`src/rtl/serial_addsub_pkg.sv`:
```
// Shared types and helpers for the bit-serial adder/subtractor.
package serial_addsub_pkg;

    // Operation sequencing states.
    typedef enum logic [1:0] {
        IDLE = 2'd0,
        RUN  = 2'd1,
        DONE = 2'd2
    } state_t;

    // Bit-counter width; at least one bit so WIDTH=1 still has a counter.
    function automatic int unsigned cnt_width(input int unsigned w);
        return (w > 1) ? $clog2(w) : 1;
    endfunction

endpackage

```
`src/rtl/serial_addsub_full_adder_cell.sv`:
```
// Single-bit full adder shared by add and subtract.
module full_adder_cell (
    input  logic a,
    input  logic b,
    input  logic ci,
    output logic sum,
    output logic c
);

    // Sum and carry of one bit position.
    always_comb begin
        sum = a ^ b ^ ci;
        c   = (a & b) | (ci & (a ^ b));
    end

endmodule

```
`src/rtl/serial_addsub.sv`:
```
// Bit-serial adder/subtractor, LSB first, one bit per clock.
// Optional macro SERIAL_ADDSUB_OVF_EN enables signed-overflow reporting;
// without it ovf is tied low.
module serial_addsub
    import serial_addsub_pkg::*;
#(
    parameter int unsigned WIDTH = 8
) (
    input  logic             clk,
    input  logic             rst,
    input  logic             start,
    input  logic             sub,
    input  logic [WIDTH-1:0] a,
    input  logic [WIDTH-1:0] b,
    output logic             busy,
    output logic             done,
    output logic [WIDTH-1:0] result,
    output logic             cout,
    output logic             ovf
);

    localparam int unsigned    CW   = cnt_width(WIDTH);
    localparam logic [CW-1:0]  LAST = CW'(WIDTH - 1);

    state_t           state;
    logic [WIDTH-1:0] a_sr;
    logic [WIDTH-1:0] b_sr;
    logic             carry;
    logic [CW-1:0]    cnt;
    logic             fa_s;
    logic             fa_c;
    logic [WIDTH-1:0] result_next;

    full_adder_cell u_fa (
        .a   (a_sr[0]),
        .b   (b_sr[0]),
        .ci  (carry),
        .sum (fa_s),
        .c   (fa_c)
    );

    // New sum bit enters the result at the MSB end.
    always_comb begin
        result_next            = result >> 1;
        result_next[WIDTH-1]   = fa_s;
    end

    // Sequencer, operand shift registers, carry and registered outputs.
    always_ff @(posedge clk) begin
        if (rst) begin
            state  <= IDLE;
            a_sr   <= '0;
            b_sr   <= '0;
            carry  <= 1'b0;
            cnt    <= '0;
            busy   <= 1'b0;
            done   <= 1'b0;
            result <= '0;
            cout   <= 1'b0;
            ovf    <= 1'b0;
        end else begin
            case (state)
                IDLE: begin
                    done <= 1'b0;
                    if (start) begin
                        a_sr  <= a;
                        b_sr  <= sub ? ~b : b;
                        carry <= sub;
                        cnt   <= '0;
                        busy  <= 1'b1;
                        state <= RUN;
                    end
                end
                RUN: begin
                    result <= result_next;
                    a_sr   <= a_sr >> 1;
                    b_sr   <= b_sr >> 1;
                    carry  <= fa_c;
                    cnt    <= cnt + CW'(1);
                    if (cnt == LAST) begin
                        busy  <= 1'b0;
                        done  <= 1'b1;
                        cout  <= fa_c;
`ifdef SERIAL_ADDSUB_OVF_EN
                        ovf   <= carry ^ fa_c;
`else
                        ovf   <= 1'b0;
`endif
                        state <= DONE;
                    end
                end
                DONE: begin
                    done  <= 1'b0;
                    state <= IDLE;
                end
                default: begin
                    busy  <= 1'b0;
                    done  <= 1'b0;
                    state <= IDLE;
                end
            endcase
        end
    end

endmodule

```
`config.mk`:
```
export PLATFORM = asap7
export DESIGN_NAME = serial_addsub
export DESIGN_NICKNAME = d
export VERILOG_FILES = /design/src/rtl/serial_addsub_pkg.sv /design/src/rtl/serial_addsub_full_adder_cell.sv /design/src/rtl/serial_addsub.sv
export SDC_FILE = /design/constraint.sdc
export NUM_CORES = 1
export LEC_CHECK = 0
export BUFFER_PORTS_ARGS = -buffer_cell BUFx2_ASAP7_75t_R
export CORE_MARGIN = 1
export CORE_UTILIZATION = 51
export CORNER = BC
export DETAILED_ROUTE_END_ITERATION = 16
export MAX_ROUTING_LAYER = M5
export PLACE_DENSITY_LB_ADDON = 0.12
export SLEW_MARGIN = 40
export SYNTH_ARGS = -nofsm -noshare
export SYNTH_HDL_FRONTEND = slang
export SYNTH_HIERARCHICAL = 1
export SYNTH_MINIMUM_KEEP_SIZE = 0
export SYNTH_SLANG_ARGS = --single-unit
export TNS_END_PERCENT = 10
```
`constraint.sdc`:
```
# times in ps, capacitances in fF
create_clock -name clk -period 140 [get_ports clk]
set_clock_uncertainty 20 [all_clocks]
set_input_delay 14 -clock clk [delete_from_list [all_inputs] [get_ports clk]]
set_output_delay 14 -clock clk [all_outputs]
set_load 1 [all_outputs]
```
* Yosys cells after proc, flatten, opt, wreduce, memory -nomap -nowiden
Index checks and enable logic that the tools add are counted.
** Cells by class
- Add/subtract/negate cells :: 1
- $mul :: 0
- Div/mod/pow operators :: 0
- Magnitude comparators :: 0
- Eq/ne operators :: 5
- Shift-type cells :: 0
- Multiplexer cells :: 15
- Bitwise operators :: 8
- Reductions and logical operators :: 7
** Operator list (number)
- case mux 8 bit (2 select lines) :: 2
- 2-to-1 mux 8 bit :: 3
- inverter 8 bit :: 1
- case mux 3 bit (2 select lines) :: 1
- AND reduction 2 bit :: 3
- 2-to-1 mux 2 bit :: 2
- inequality test 2 bit (second input constant) :: 2
- case mux 2 bit (2 select lines) :: 1
- adder 3 x 1 -> 3 bit (second input constant) :: 1
- == test 3 bit (second input constant) :: 1
- 2-to-1 mux 1 bit :: 3
- 2-to-1 mux 3 bit :: 1
- case mux 1 bit (3 select lines) :: 1
- AND reduction 3 bit :: 1
- bitwise AND 1 bit :: 2
- == test 2 x 1 -> 1 bit (second input constant) :: 1
- == test 2 bit (second input constant) :: 1
- zero test 2 bit :: 1
- inverter 1 bit :: 2
- case mux 1 bit (2 select lines) :: 1
- nonzero test 2 bit :: 1
- OR reduction 2 bit :: 1
- XOR 1 bit :: 2
- OR 1 bit :: 1
** Word-level totals
- Register bits after elaboration :: 33
- Bits in latches :: 0
- Bits in writable memories :: 0
- Memory bits (read-only) :: 0
- Input bits :: 20
- Output and inout port bits :: 12
- Logic and storage cells :: 45
- Memories :: 0

* Depth between registers and ports, before layout
Gate-level depths: netlist of run 1.
- Depth in word-level cells :: 4
- Mapped depth :: 6
- Depth with buffers taken out :: 6

* By module
The synthesis of run 1 kept the hierarchy.
** By module, submodules not included
- serial_addsub :: times used 1, cells each 178, area an instance 24.742 um^2, sequential area each 9.623 um^2
- full_adder_cell :: times used 1, cells each 3, area an instance 0.350 um^2, sequential area each 0.000 um^2

* Least setup slack after synthesis of run 1
OpenSTA, ideal clock, no wires.
- Path type :: reg2reg
- From :: reg b_sr[0]
- To :: reg carry
- Setup time :: 15.2 ps
- Arrival :: 124.0 ps
- Data required time :: 104.8 ps
- Setup slack :: -19.2 ps
- Cell stages (with the launch flop) :: 7
- Buffers on the path :: 0
- Period minus slack after synthesis :: 159.2 ps
- Cell sequence :: DFFHQNx1 INVx1 FAx1 INVx3 OR2x2 OA21x2 OA211x2
** Between the ends
- Cells in the longest elaborated chain, start to end :: 4
- Elaborated cells between the ends (all ways) :: 5
- Classes of those cells :: mux: 1; bitwise: 4
** RTL lines
- start, declared :: RTL line serial_addsub.sv:27 : logic [WIDTH-1:0] b_sr;
- start signal, assigned :: RTL line serial_addsub.sv:67 : b_sr <= sub ? ~b : b;
- start signal, assigned :: RTL line serial_addsub.sv:77 : b_sr <= b_sr >> 1;
- XOR 1 bit :: RTL line serial_addsub_full_adder_cell.sv:13 : c = (a & b) | (ci & (a ^ b));
- bitwise AND 1 bit :: RTL line serial_addsub_full_adder_cell.sv:13
- OR 1 bit * :: RTL line serial_addsub_full_adder_cell.sv:13
- via fa_c :: RTL line serial_addsub.sv:31 : logic fa_c;
- case mux 1 bit (2 select lines) * :: RTL line serial_addsub.sv:62 : case (state)
- end signal, assigned :: RTL line serial_addsub.sv:68 : carry <= sub;
- end, declared :: RTL line serial_addsub.sv:28 : logic carry;
The timed path passes the listed nets; every way through them passes the cells marked *.
A chain may end at the register's enable or synchronous reset.

* Worst setup path in the final report of run 1
- From :: reg state[0]
- To :: reg result[7]
** Between the ends
- Cells in the longest elaborated chain, start to end :: 1
** RTL lines
- start, declared :: RTL line serial_addsub.sv:25 : state_t state;
- start signal, assigned :: RTL line serial_addsub.sv:51 : state <= IDLE;
- start signal, assigned :: RTL line serial_addsub.sv:71 : state <= RUN;
- start signal, assigned :: RTL line serial_addsub.sv:89 : state <= DONE;
- == test 2 x 1 -> 1 bit :: RTL line serial_addsub.sv:62
- end signal, assigned :: RTL line serial_addsub.sv:75 : result <= result_next;
- end, declared :: RTL line serial_addsub.sv:17 : output logic [WIDTH-1:0] result,
No other way between the ends.

==> PnR_summary.wiki, run 1 <==
{| class="wikitable"
! Metric !! Value
|-
| Number of nets still failing antenna checks after routing || 0
|-
| Clock period minus worst slack || 168.5 ps
|-
| Total via count after detailed routing || 1954
|-
| Post-layout nets || roughly 270
|-
| Post-detailed-route DRC marker count || 0
|-
| Setup repair after global routing missed its margin || true
|-
| Count of final hold-check violations || 0
|-
| Number of violations of the max-capacitance limit || 0
|-
| Violated checks || setup timing
|-
| Number of iterations in the first detailed-routing pass || 4
|-
| Top-Level Pins || 32
|-
| Max Buffers Root-to-Sink || 2
|-
| Max H-tree Level || 2
|-
| Antenna cell count || 0
|-
| Max Fclk || 5935 MHz
|-
| Maximum vdd ir drop || between 5 and 6 mV
|-
| Number of input and output port buffers inserted || 30
|-
| Number of non-filler instances in the completed layout || 297
|-
| Most frequent cells in the layout || BUFx2_ASAP7_75t_R (53), DFFHQNx1_ASAP7_75t_R (31), INVx1_ASAP7_75t_R (24), OA211x2_ASAP7_75t_R (18), BUFx3_ASAP7_75t_R (16)
|-
| CTS tree || built
|-
| Library cell with the largest summed area after synthesis || DFFHQNx1_ASAP7_75t_R
|-
| Number of instances in the synthesized netlist || around 180
|-
| Part of the Yosys area used for sequential elements || 0.3835
|-
| CP Data Required Time || 150 ps
|-
| Transition at the pin with the smallest max-transition slack || 55.02 ps
|-
| Maximum fanout along the worst path || 34
|-
| First DRT Iteration DRCs || 74
|-
| Area occupied by multi-input gates || approximately 12 um^2
|-
| Latest clock arrival within the worst-skew pair || 38 ps
|-
| Count of unique library cells instantiated by Yosys || 33
|-
| # fillers || 248
|-
| Worst hold-check path type || primary input to flip-flop
|-
| Global placer's final weighted congestion || 0.5244
|-
| Clock tree root driver cell || BUFx2_ASAP7_75t_R
|-
| CTS Sinks || 33
|-
| WL/cell || 1.616 um
|-
| Area delta synth->final || 28.07%
|-
| Clock transition at the registers of the reported paths || 23 ps
|-
| Slew headroom || 0.8281
|-
| Most common library cell in the layout ignoring fill and taps || BUFx2_ASAP7_75t_R
|-
| Core area || 47.02 um^2
|-
| Mapped Area || 25.09 um^2
|-
| Element type at the critical path start || flip-flop
|-
| Chip height || 9.014 um
|-
| Row count || 25
|-
| Global Route Usage Sum || 0.09912
|-
| Count of final setup violators || 33
|-
| Synthesized area divided by synthesized cell count || between 0.1 and 0.15 um^2
|-
| TritonCTS Buffers || 5
|-
| Pre-CTS WS || -34.68 ps
|-
| Initial standard-cell utilization of the core || 0.5336
|-
| Endpoint kind of the worst setup timing path || flip-flop
|-
| Flip-flop and latch count after synthesis || 33
|-
| Overall die width || 9.014 um
|-
| Die Area || 81.25 um^2
|-
| Top cells by area, synth || DFFHQNx1_ASAP7_75t_R (38%), OA211x2_ASAP7_75t_R (8.4%), AOI211x1_ASAP7_75t_R (6.3%)
|-
| Number of placed instances with taps included || 264
|-
| Final period util || 1.204
|-
| Maximum number of pins on one net before global-route repair || 34
|-
| Syn Nets || 202
|-
| First-pass GRT wire length || 781 um
|-
| Count of synthesis-stage warnings from yosys || 33
|-
| Via count of the first global-routing pass || 1828
|-
| Pins over their slew limit || 0
|-
| Register area || 9.652 um^2
|-
| Fraction of layout instances using a drive strength above 1 || 0.5385
|-
| Post-detailed-route via-to-cell ratio || 6.579
|-
| Pwr per Cell Area || 26980 mW/mm^2
|-
| Overall routed net length || 480 um
|-
| Arrival @ worst endpoint || 179 ps
|-
| Crit path kind || flip-flop to flip-flop
|-
| Yosys top cell area share || 0.3835
|-
| Static leakage || 20.43 nW
|-
| Congestion Overflow GR || 0
|-
| Post-layout worst setup margin || -28.51 ps
|-
| Result of the run || complete, but fails checks
|-
| Half-perimeter wire length of the detailed placement result || 327 um
|}
==> worst max-delay path, cell delays in order (launching register included) <==
cell                  delay, ps
DFFHQNx2_ASAP7_75t_R         55
INVx6_ASAP7_75t_R            16
NAND2x1_ASAP7_75t_R          34
OA211x2_ASAP7_75t_R          26
==> final cells by class <==
type / instances / share of cell area
Sequential cell: 33 / 0.3004
Clock buffer: 8 / 0.02586
Timing Repair Buffer: 74 / 0.1978
Tie cell: 1 / 0.001361
Tap cell: 50 / 0.04537
Multi-Input combinational cell: 100 / 0.3802
Inverter: 31 / 0.04900
==> routing by layer <==
| layer | GRT usage | vias to the layer above | share of wire | wire length (um) |
|---|---|---|---|---|
| M5 | 0.02781 | 0 | 0.033 | 16 |
| M3 | 0.1525 | 104 | 0.50 | 239 |
| M7 | - | - | 0 | 0 |
| M6 | - | 0 | 0 | 0 |
| M4 | 0.01979 | 22 | 0.060 | 29 |
| M2 | 0.1700 | 1058 | 0.41 | 195 |
| M1 | - | 770 | - | - |
==> where the power goes <==
part	total, mW	internal (mW)	switching, mW
logic	0.206	0.117	0.0886
registers	0.406	0.391	0.0149
clock network	0.255	0.130	0.125
total	0.867	0.639	0.228
==> kinds of logic after synthesis <==
group	after synthesis	synth area share
AOI/OAI and AO/OA	63	0.3190
buffers and inverters	48	0.1342
DFF	33	0.3835
and+or+nand+nor	27	0.1023
xor gates and xnor gates	8	0.05113
adders and majority gates	1	0.008135
other	1	0.001743
==> through the flow <==
stage / utilization / total power, mW / hold WS [ps] / area [um^2] / TNS [ps]
after CTS: 0.6676 / 0.8614 / 0.4943 / 31.39 / -621.6
after global placement: 0.6121 / 0.6065 / 19.49 / 28.78 / -858.2
final: 0.6834 / 0.8670 / 1.816 / 32.13 / -724.8
after global routing: 0.6834 / 0.8879 / 1.926 / 32.13 / -740.2
after floorplan: - / 0.5692 / 8.221 / 25.21 / -367.5
after detailed placement: 0.6121 / 0.6090 / 19.52 / 28.78 / -941.7
==> cells in the mapped netlist <==
cell / number
AND4x1_ASAP7_75t_R: 4
NAND2x2_ASAP7_75t_R: 2
OA211x2_ASAP7_75t_R: 18
AO221x1_ASAP7_75t_R: 7
AND2x2_ASAP7_75t_R: 2
AOI211x1_ASAP7_75t_R: 9
BUFx2_ASAP7_75t_R: 5
AO221x2_ASAP7_75t_R: 1
AND3x1_ASAP7_75t_R: 11
AO21x1_ASAP7_75t_R: 9
INVx2_ASAP7_75t_R: 1
BUFx6f_ASAP7_75t_R: 5
FAx1_ASAP7_75t_R: 1
DFFHQNx1_ASAP7_75t_R: 33
BUFx12f_ASAP7_75t_R: 1
AO22x1_ASAP7_75t_R: 1
INVx1_ASAP7_75t_R: 27
OAI21x1_ASAP7_75t_R: 1
AND5x1_ASAP7_75t_R: 1
OA21x2_ASAP7_75t_R: 6
AO32x1_ASAP7_75t_R: 8
OA31x2_ASAP7_75t_R: 1
TIELOx1_ASAP7_75t_R: 1
BUFx3_ASAP7_75t_R: 6
XNOR2x2_ASAP7_75t_R: 7
XOR2x2_ASAP7_75t_R: 1
AOI21x1_ASAP7_75t_R: 1
NOR2x1_ASAP7_75t_R: 3
INVx5_ASAP7_75t_R: 1
AO211x2_ASAP7_75t_R: 1
INVx3_ASAP7_75t_R: 2
OR3x1_ASAP7_75t_R: 2
OR2x2_ASAP7_75t_R: 2
==> state kept, by name, indices dropped and copies added, names as in the netlist <==
signal,flops
cout,1
carry,1
state,2
done,1
b_sr,8
result,8
busy,1
cnt,3
a_sr,8
==> what timing repair did <==
action                     CTS  global route
hold buffers                14             6
hold endpoints to repair    17             6
setup buffers                3             1
cloned                       0             1
setup endpoints to repair   33            38
pin swaps                    3             5
resized for setup           15             7
==> final timing paths <==
kind | from | endpoint | slack [ps] | depth (start not counted)
max | state[0] | result[7] | -29 | 3
min | b[1] | b_sr[1] | 2 | 5
max reg2reg | state[0] | result[7] | -29 | 3
min reg2reg | b_sr[3] | b_sr[3] | 21 | 1
Note: power is estimated with default switching activity, not from simulation.
==> run 2, diff against run 1 <==
ABC_AREA = 1   (was not set)
CORE_UTILIZATION = 52   (was 51)
==> PnR_summary.wiki, run 2 <==
{| class="wikitable"
! Metric !! Value
|-
| Routed wl M4 || ~25 um
|-
| Pwr per Cell Area || around 25000 mW/mm^2
|-
| Syn Nets || 233
|-
| Pins over their slew limit || 0
|-
| Violated checks || setup timing
|-
| Cell count along the critical path || 6
|-
| Congestion Overflow GR || 0
|-
| Synthesized area divided by synthesized cell count || roughly 0.13 um^2
|-
| Count of final hold-check violations || 0
|-
| Post-layout nets || 325
|-
| Most frequent cells in the layout || BUFx2_ASAP7_75t_R (65), INVx1_ASAP7_75t_R (37), DFFHQNx1_ASAP7_75t_R (32), BUFx3_ASAP7_75t_R (31), AOI21x1_ASAP7_75t_R (30)
|-
| Slack of the worst reg-to-reg path || -20 ps
|-
| Logic depth of the worst register-to-register path || 6
|-
| Row count || 26
|-
| Clock transition at the registers of the reported paths || around 24 ps
|-
| Largest regs || a_sr (8), b_sr (8), result (8)
|-
| Final Total Pwr || 895.1 uW
|-
| Count of unique library cells instantiated by Yosys || 26
|-
| CP Data Required Time || between 100 and 150 ps
|-
| Antenna cell count || 0
|-
| Hold path cells || 6
|-
| Overall die width || about 9.2 um
|-
| Count of final setup violators || 38
|-
| Most common library cell in the layout ignoring fill and taps || BUFx2_ASAP7_75t_R
|-
| Area delta synth->final || 33.37%
|-
| First DRT Iteration DRCs || 28
|-
| Slew headroom || 0.8517
|-
| Most used DFF post-synth || DFFHQNx1_ASAP7_75t_R
|-
| Maximum vdd ir drop || around 5 mV
|-
| Global Route Usage Sum || 0.09425
|-
| Worst r2r dst || a_sr[6]
|-
| # fillers || 269
|-
| Crit path kind || flip-flop to flip-flop
|-
| Post-detailed-route via-to-cell ratio || 5.426
|-
| Flip-flop and latch count after synthesis || 33
|-
| Number of nets still failing antenna checks after routing || 0
|-
| Max H-tree Level || 2
|-
| Fraction of layout instances using a drive strength above 1 || 0.4361
|-
| Register area || a little under 10 um^2
|-
| CTS Sinks || 33
|-
| Max stage delay cell, worst path || DFFHQNx1_ASAP7_75t_R
|-
| First-pass GRT wire length || 821 um
|-
| Arrival @ worst endpoint || 168 ps
|-
| Static leakage || 21.06 nW
|-
| Startpoint of the lowest-slack register-to-register path || state[0]
|-
| Number of violations of the max-capacitance limit || 0
|-
| Slowest Stage Delay on Critical Path || 44 ps
|-
| Total Negative Setup Slacks || -427.1 ps
|-
| Post-detailed-route DRC marker count || 0
|-
| Number of iterations in the first detailed-routing pass || 4
|-
| TritonCTS Buffers || 5
|-
| Die Area || between 80 and 90 um^2
|-
| Maximum number of pins on one net before global-route repair || 15
|-
| Result of the run || complete, but fails checks
|-
| Most used standard cells in the synthesized netlist || INVx1_ASAP7_75t_R (38), DFFHQNx1_ASAP7_75t_R (33), AOI21x1_ASAP7_75t_R (30), OAI21x1_ASAP7_75t_R (20), AO21x1_ASAP7_75t_R (14)
|-
| Total via count after detailed routing || 1937
|-
| Crit path top cell by count || BUFx6f_ASAP7_75t_R
|-
| Post-layout worst setup margin || -19.59 ps
|-
| Chip height || 9.246 um
|-
| Number of instances in the synthesized netlist || 212
|-
| Buffer and inverter count on the worst path || 3
|-
| Element type at the critical path start || flip-flop
|-
| Synth async-reset ratio || 0
|-
| End point of the most critical hold path || carry
|-
| Max Buffers Root-to-Sink || 2
|-
| Initial standard-cell utilization of the core || 0.5416
|-
| Routed M3 length || 229 um
|-
| Maximum fanout along the worst path || 7
|-
| Clock period minus worst slack || 159.6 ps
|-
| Setup repair after global routing missed its margin || true
|-
| Mapped Area || 27.31 um^2
|-
| Endpoint kind of the worst setup timing path || flip-flop
|-
| Global placer's final weighted congestion || 0.5395
|-
| WL/cell || 1.283 um
|-
| Area occupied by multi-input gates || 13.88 um^2
|-
| Final period util || 1.140
|-
| Overall routed net length || 458 um
|-
| Part of the Yosys area used for sequential elements || 0.3524
|-
| Max Fclk || 6266 MHz
|-
| Via count of the first global-routing pass || 1979
|-
| Top cells by area, synth || DFFHQNx1_ASAP7_75t_R (35%), AOI21x1_ASAP7_75t_R (13%), OAI21x1_ASAP7_75t_R (8.5%)
|-
| Yosys top cell area share || 0.3524
|-
| Library cell with the largest summed area after synthesis || DFFHQNx1_ASAP7_75t_R
|-
| Routed M2 length || 183 um
|-
| Core area || roughly 50 um^2
|-
| Top delay family on crit path || buffers and inverters
|-
| Clock tree root driver cell || BUFx2_ASAP7_75t_R
|-
| Half-perimeter wire length of the detailed placement result || 328.5 um
|-
| CTS tree || built
|-
| Transition at the pin with the smallest max-transition slack || 47.46 ps
|-
| Top-Level Pins || 32
|-
| Latest clock arrival within the worst-skew pair || around 38 ps
|-
| Count of synthesis-stage warnings from yosys || 33
|-
| CP cell instances || BUFx6f, INVx8, OAI21x1, BUFx6f, AO21x2, NOR2x2
|-
| Most used standard cell by instance count after synthesis || INVx1_ASAP7_75t_R
|-
| Number of input and output port buffers inserted || 30
|-
| Worst Min Path Start || rst
|-
| Worst hold-check path type || primary input to flip-flop
|}
run 2: cell types whose count changed in the layout (fill, tap and decap cells not counted), moves of 8 or more:
cell,previous run,this run
AOI21x1_ASAP7_75t_R,1,30
OAI21x1_ASAP7_75t_R,1,20
OA211x2_ASAP7_75t_R,18,0
BUFx3_ASAP7_75t_R,16,31
INVx1_ASAP7_75t_R,24,37
BUFx2_ASAP7_75t_R,53,65
NAND2x1_ASAP7_75t_R,1,12
NOR2x1_ASAP7_75t_R,3,12
AND3x1_ASAP7_75t_R,10,2
AO32x1_ASAP7_75t_R,8,0
run 2: power breakdown:
group          switching, mW  internal (mW)  leakage [nW]
Sequential            0.0214          0.391          5.37
Clock                  0.120         0.0833         0.391
Combinational          0.138          0.142          15.3
Total                  0.279          0.616          21.1
run 2: worst reg2reg max path, stage by stage (launching register included):
cell	delay (ps)
DFFHQNx1_ASAP7_75t_R	44
BUFx6f_ASAP7_75t_R	20
INVx8_ASAP7_75t_R	8
OAI21x1_ASAP7_75t_R	14
BUFx6f_ASAP7_75t_R	18
AO21x2_ASAP7_75t_R	20
NOR2x2_ASAP7_75t_R	7
run 2: layout make-up:
cell class,count,area share
flip-flops and latches,33,0.2646
clock buffers,8,0.01721
multi-input cells,120,0.3811
tie cells,1,0.001201
repair buffers,101,0.2386
inverters,42,0.05564
well taps,52,0.04163
run 2: cells by family (layout without fill, tap and decap cells):
kind of cell,after synthesis,after routing,synth area share
AO/OA/AOI/OAI,76,76,0.3246
buffers and inverters,58,151,0.1404
AND/OR/NAND/NOR,35,35,0.1265
flip-flops,33,33,0.3524
XOR/XNOR,8,8,0.04698
adder cells (fa/ha/maj),1,1,0.007475
other,1,1,0.001602
run 2: per-stage QoR:
step	util	cell area, um^2	cells	setup slack (ps)	hold slack [ps]
2_1_floorplan	-	27.38	212	-27.97	-1.156
3_3_place_gp	0.6475	32.64	310	-17.06	11.82
3_5_place_dp	0.6475	32.64	310	-19.20	12.21
4_1_cts	0.7183	36.22	356	-18.89	0.7693
5_1_grt	0.7224	36.42	357	-23.77	1.501
6_report	0.7224	36.42	357	-19.59	0.7153
run 2: routing by layer:
layer	share of wire	up-vias	global-route usage
M1	-	847	-
M2	0.40	1001	0.1574
M3	0.50	65	0.1434
M4	0.055	24	0.02455
M5	0.044	0	0.02811
M6	0	0	-
M7	0	-	-
run 2: worst max path at each step:
stage / from / end / slack (ps)
2_1_floorplan: state[1] / a_sr[6] / -28
3_3_place_gp: state[0] / a_sr[6] / -17
3_5_place_dp: state[0] / a_sr[6] / -19
4_1_cts: state[0] / a_sr[6] / -19
5_1_grt: state[0] / a_sr[6] / -24
6_report: state[0] / a_sr[6] / -20
run 2: what timing repair did:
action,4_1_cts,5_1_grt
setup endpoints to repair,39,42
resized for setup,9,5
setup buffers,0,1
pin swaps,11,2
hold buffers,37,0
hold endpoints to repair,33,0
gates cloned,1,0
==> run 3, diff against run 2 <==
REMOVE_ABC_BUFFERS = 1   (was not set)
==> PnR_summary.wiki, run 3 (same netlist as run 2, synthesis figures left out) <==
{| class="wikitable"
! Metric !! Value
|-
| Slowest Stage Delay on Critical Path || 40 ps
|-
| Routed wl M4 || about 23 um
|-
| Final period util || 1.117
|-
| Number of nets still failing antenna checks after routing || 0
|-
| Max Buffers Root-to-Sink || 2
|-
| Initial standard-cell utilization of the core || 0.5416
|-
| CTS Sinks || 33
|-
| Area of placed instances || 32.28 um^2
|-
| Pins over their slew limit || 0
|-
| Transition at the pin with the smallest max-transition slack || 47.16 ps
|-
| Arrival @ worst endpoint || 166 ps
|-
| Latest clock arrival within the worst-skew pair || 37 ps
|-
| Via count of the first global-routing pass || 1963
|-
| WL/cell || 1.295 um
|-
| TritonCTS Buffers || 5
|-
| Die Area || 85.49 um^2
|-
| First-pass GRT wire length || 835 um
|-
| Post-layout nets || 324
|-
| Worst hold-check path type || primary input to flip-flop
|-
| Most frequent cells in the layout || BUFx2_ASAP7_75t_R (66), INVx1_ASAP7_75t_R (36), DFFHQNx1_ASAP7_75t_R (32), AOI21x1_ASAP7_75t_R (30), BUFx3_ASAP7_75t_R (26)
|-
| Crit path top cell by count || BUFx6f_ASAP7_75t_R
|-
| Overall routed net length || 461 um
|-
| Final Cell Area || 36.58 um^2
|-
| Number of iterations in the first detailed-routing pass || 4
|-
| Pwr per Cell Area || 25890 mW/mm^2
|-
| Count of final setup violators || 37
|-
| Clock transition at the registers of the reported paths || 24 ps
|-
| Chip height || 9.246 um
|-
| Area delta synth->final || 33.96%
|-
| Setup repair after global routing missed its margin || true
|-
| Clock period minus worst slack || between 150 and 200 ps
|-
| Global placer's final weighted congestion || 0.5186
|-
| CP cell instances || BUFx6f, INVx8, OAI21x1, BUFx6f, AO21x2, NOR2x2
|-
| Maximum fanout along the worst path || 7
|-
| Buffer and inverter count on the worst path || 3
|-
| First DRT Iteration DRCs || 23
|-
| Utilization after layout || 0.7256
|-
| Congestion Overflow GR || 0
|-
| Max H-tree Level || 2
|-
| CP Data Required Time || 149 ps
|-
| Overall die width || a little over 9 um
|-
| Antenna cell count || 0
|-
| Number of input and output port buffers inserted || 30
|-
| Slew headroom || 0.8526
|-
| Count of final hold-check violations || 0
|-
| Fraction of layout instances using a drive strength above 1 || 0.4342
|-
| Routed M2 length || 182 um
|-
| Result of the run || complete, but fails checks
|-
| Half-perimeter wire length of the detailed placement result || 321.6 um
|-
| Largest regs || a_sr (8), b_sr (8), result (8)
|-
| Maximum vdd ir drop || 5.823 mV
|-
| Post-detailed-route via-to-cell ratio || ~5.5
|-
| Number of non-filler instances in the completed layout || between 300 and 400
|-
| Endpoint kind of the worst setup timing path || flip-flop
|-
| Element type at the critical path start || flip-flop
|-
| Post-detailed-route DRC marker count || 0
|-
| Highest routed layer || M5
|-
| Number of placed instances with taps included || 306
|-
| Post-layout worst setup margin || -16.44 ps
|-
| Clock tree root driver cell || BUFx2_ASAP7_75t_R
|-
| Violated checks || setup timing
|-
| Global Route Usage Sum || 0.09631
|-
| Total via count after detailed routing || slightly below 2000
|-
| Maximum number of pins on one net before global-route repair || 14
|-
| Top-Level Pins || 32
|-
| Core area || 50.42 um^2
|-
| Max Fclk || 6392 MHz
|-
| CTS tree || built
|-
| Max stage delay cell, worst path || DFFHQNx1_ASAP7_75t_R
|-
| Most common library cell in the layout ignoring fill and taps || BUFx2_ASAP7_75t_R
|-
| Crit path kind || flip-flop to flip-flop
|-
| Static leakage || 21.07 nW
|-
| Row count || 26
|-
| Top delay family on crit path || buffers and inverters
|-
| Routed M3 length || 233 um
|-
| Number of violations of the max-capacitance limit || 0
|}
-- run 3: cell count changes in the layout (fill, tap and decap cells not counted), sizes merged --
cell  before  now
BUF      109  108
-- run 3: routing by layer --
metal / track usage / up-vias
M1: - / 845
M2: 0.1569 / 1033
M3: 0.1507 / 63
M4: 0.02125 / 23
M5: 0.03156 / 0
M6: - / 0
M7: - / -
-- run 3: final timing paths --
| path | startpoint | end | slack (ps) | cells past startpoint |
|---|---|---|---|---|
| max | state[0] | a_sr[6] | -16 | 6 |
| min | a[1] | a_sr[1] | 3 | 7 |
| min reg2reg | result[5] | result[4] | 17 | 1 |
| max reg2reg | state[0] | a_sr[6] | -16 | 6 |
-- run 3: area by class of cell --
class / count / area, um^2
multi-input combinational: 120 / 13.92
fill: 273 / 13.84
sequential: 33 / 9.637
timing repair buffer: 100 / 8.588
inverter: 42 / 2.041
tap: 52 / 1.516
clock buffer: 8 / 0.8311
tie: 1 / 0.04374
-- run 3: worst register-to-register path: stages, from the launching register on --
cell	delay (ps)
DFFHQNx1_ASAP7_75t_R	40
BUFx6f_ASAP7_75t_R	20
INVx8_ASAP7_75t_R	8
OAI21x1_ASAP7_75t_R	13
BUFx6f_ASAP7_75t_R	20
AO21x2_ASAP7_75t_R	20
NOR2x2_ASAP7_75t_R	7
-- run 3: power by group --
group,switching (mW),internal [mW],total (mW)
Combinational,0.138,0.141,0.279
Sequential,0.0217,0.391,0.413
Clock,0.124,0.130,0.255
Total,0.285,0.663,0.947
-- run 3: repair_timing --
action / CTS / global route
gates resized for setup: 13 / 2
endpoints found under the setup margin: 40 / 40
hold endpoints to repair: 33 / 0
pin swaps: 21 / 2
setup buffers: 3 / 1
hold buffers: 38 / 0
-- run 3: per-stage QoR --
step	total power [mW]	setup TNS (ps)	hold slack (ps)	setup slack, ps
after global placement	0.6707	-434.0	10.00	-17.11
after global routing	0.9765	-551.0	3.097	-20.35
final	0.9471	-389.7	3.127	-16.44
after floorplan	0.5904	-2073	-11.27	-87.68
after detailed placement	0.6723	-441.9	9.886	-17.69
after CTS	0.9495	-384.1	2.022	-15.66
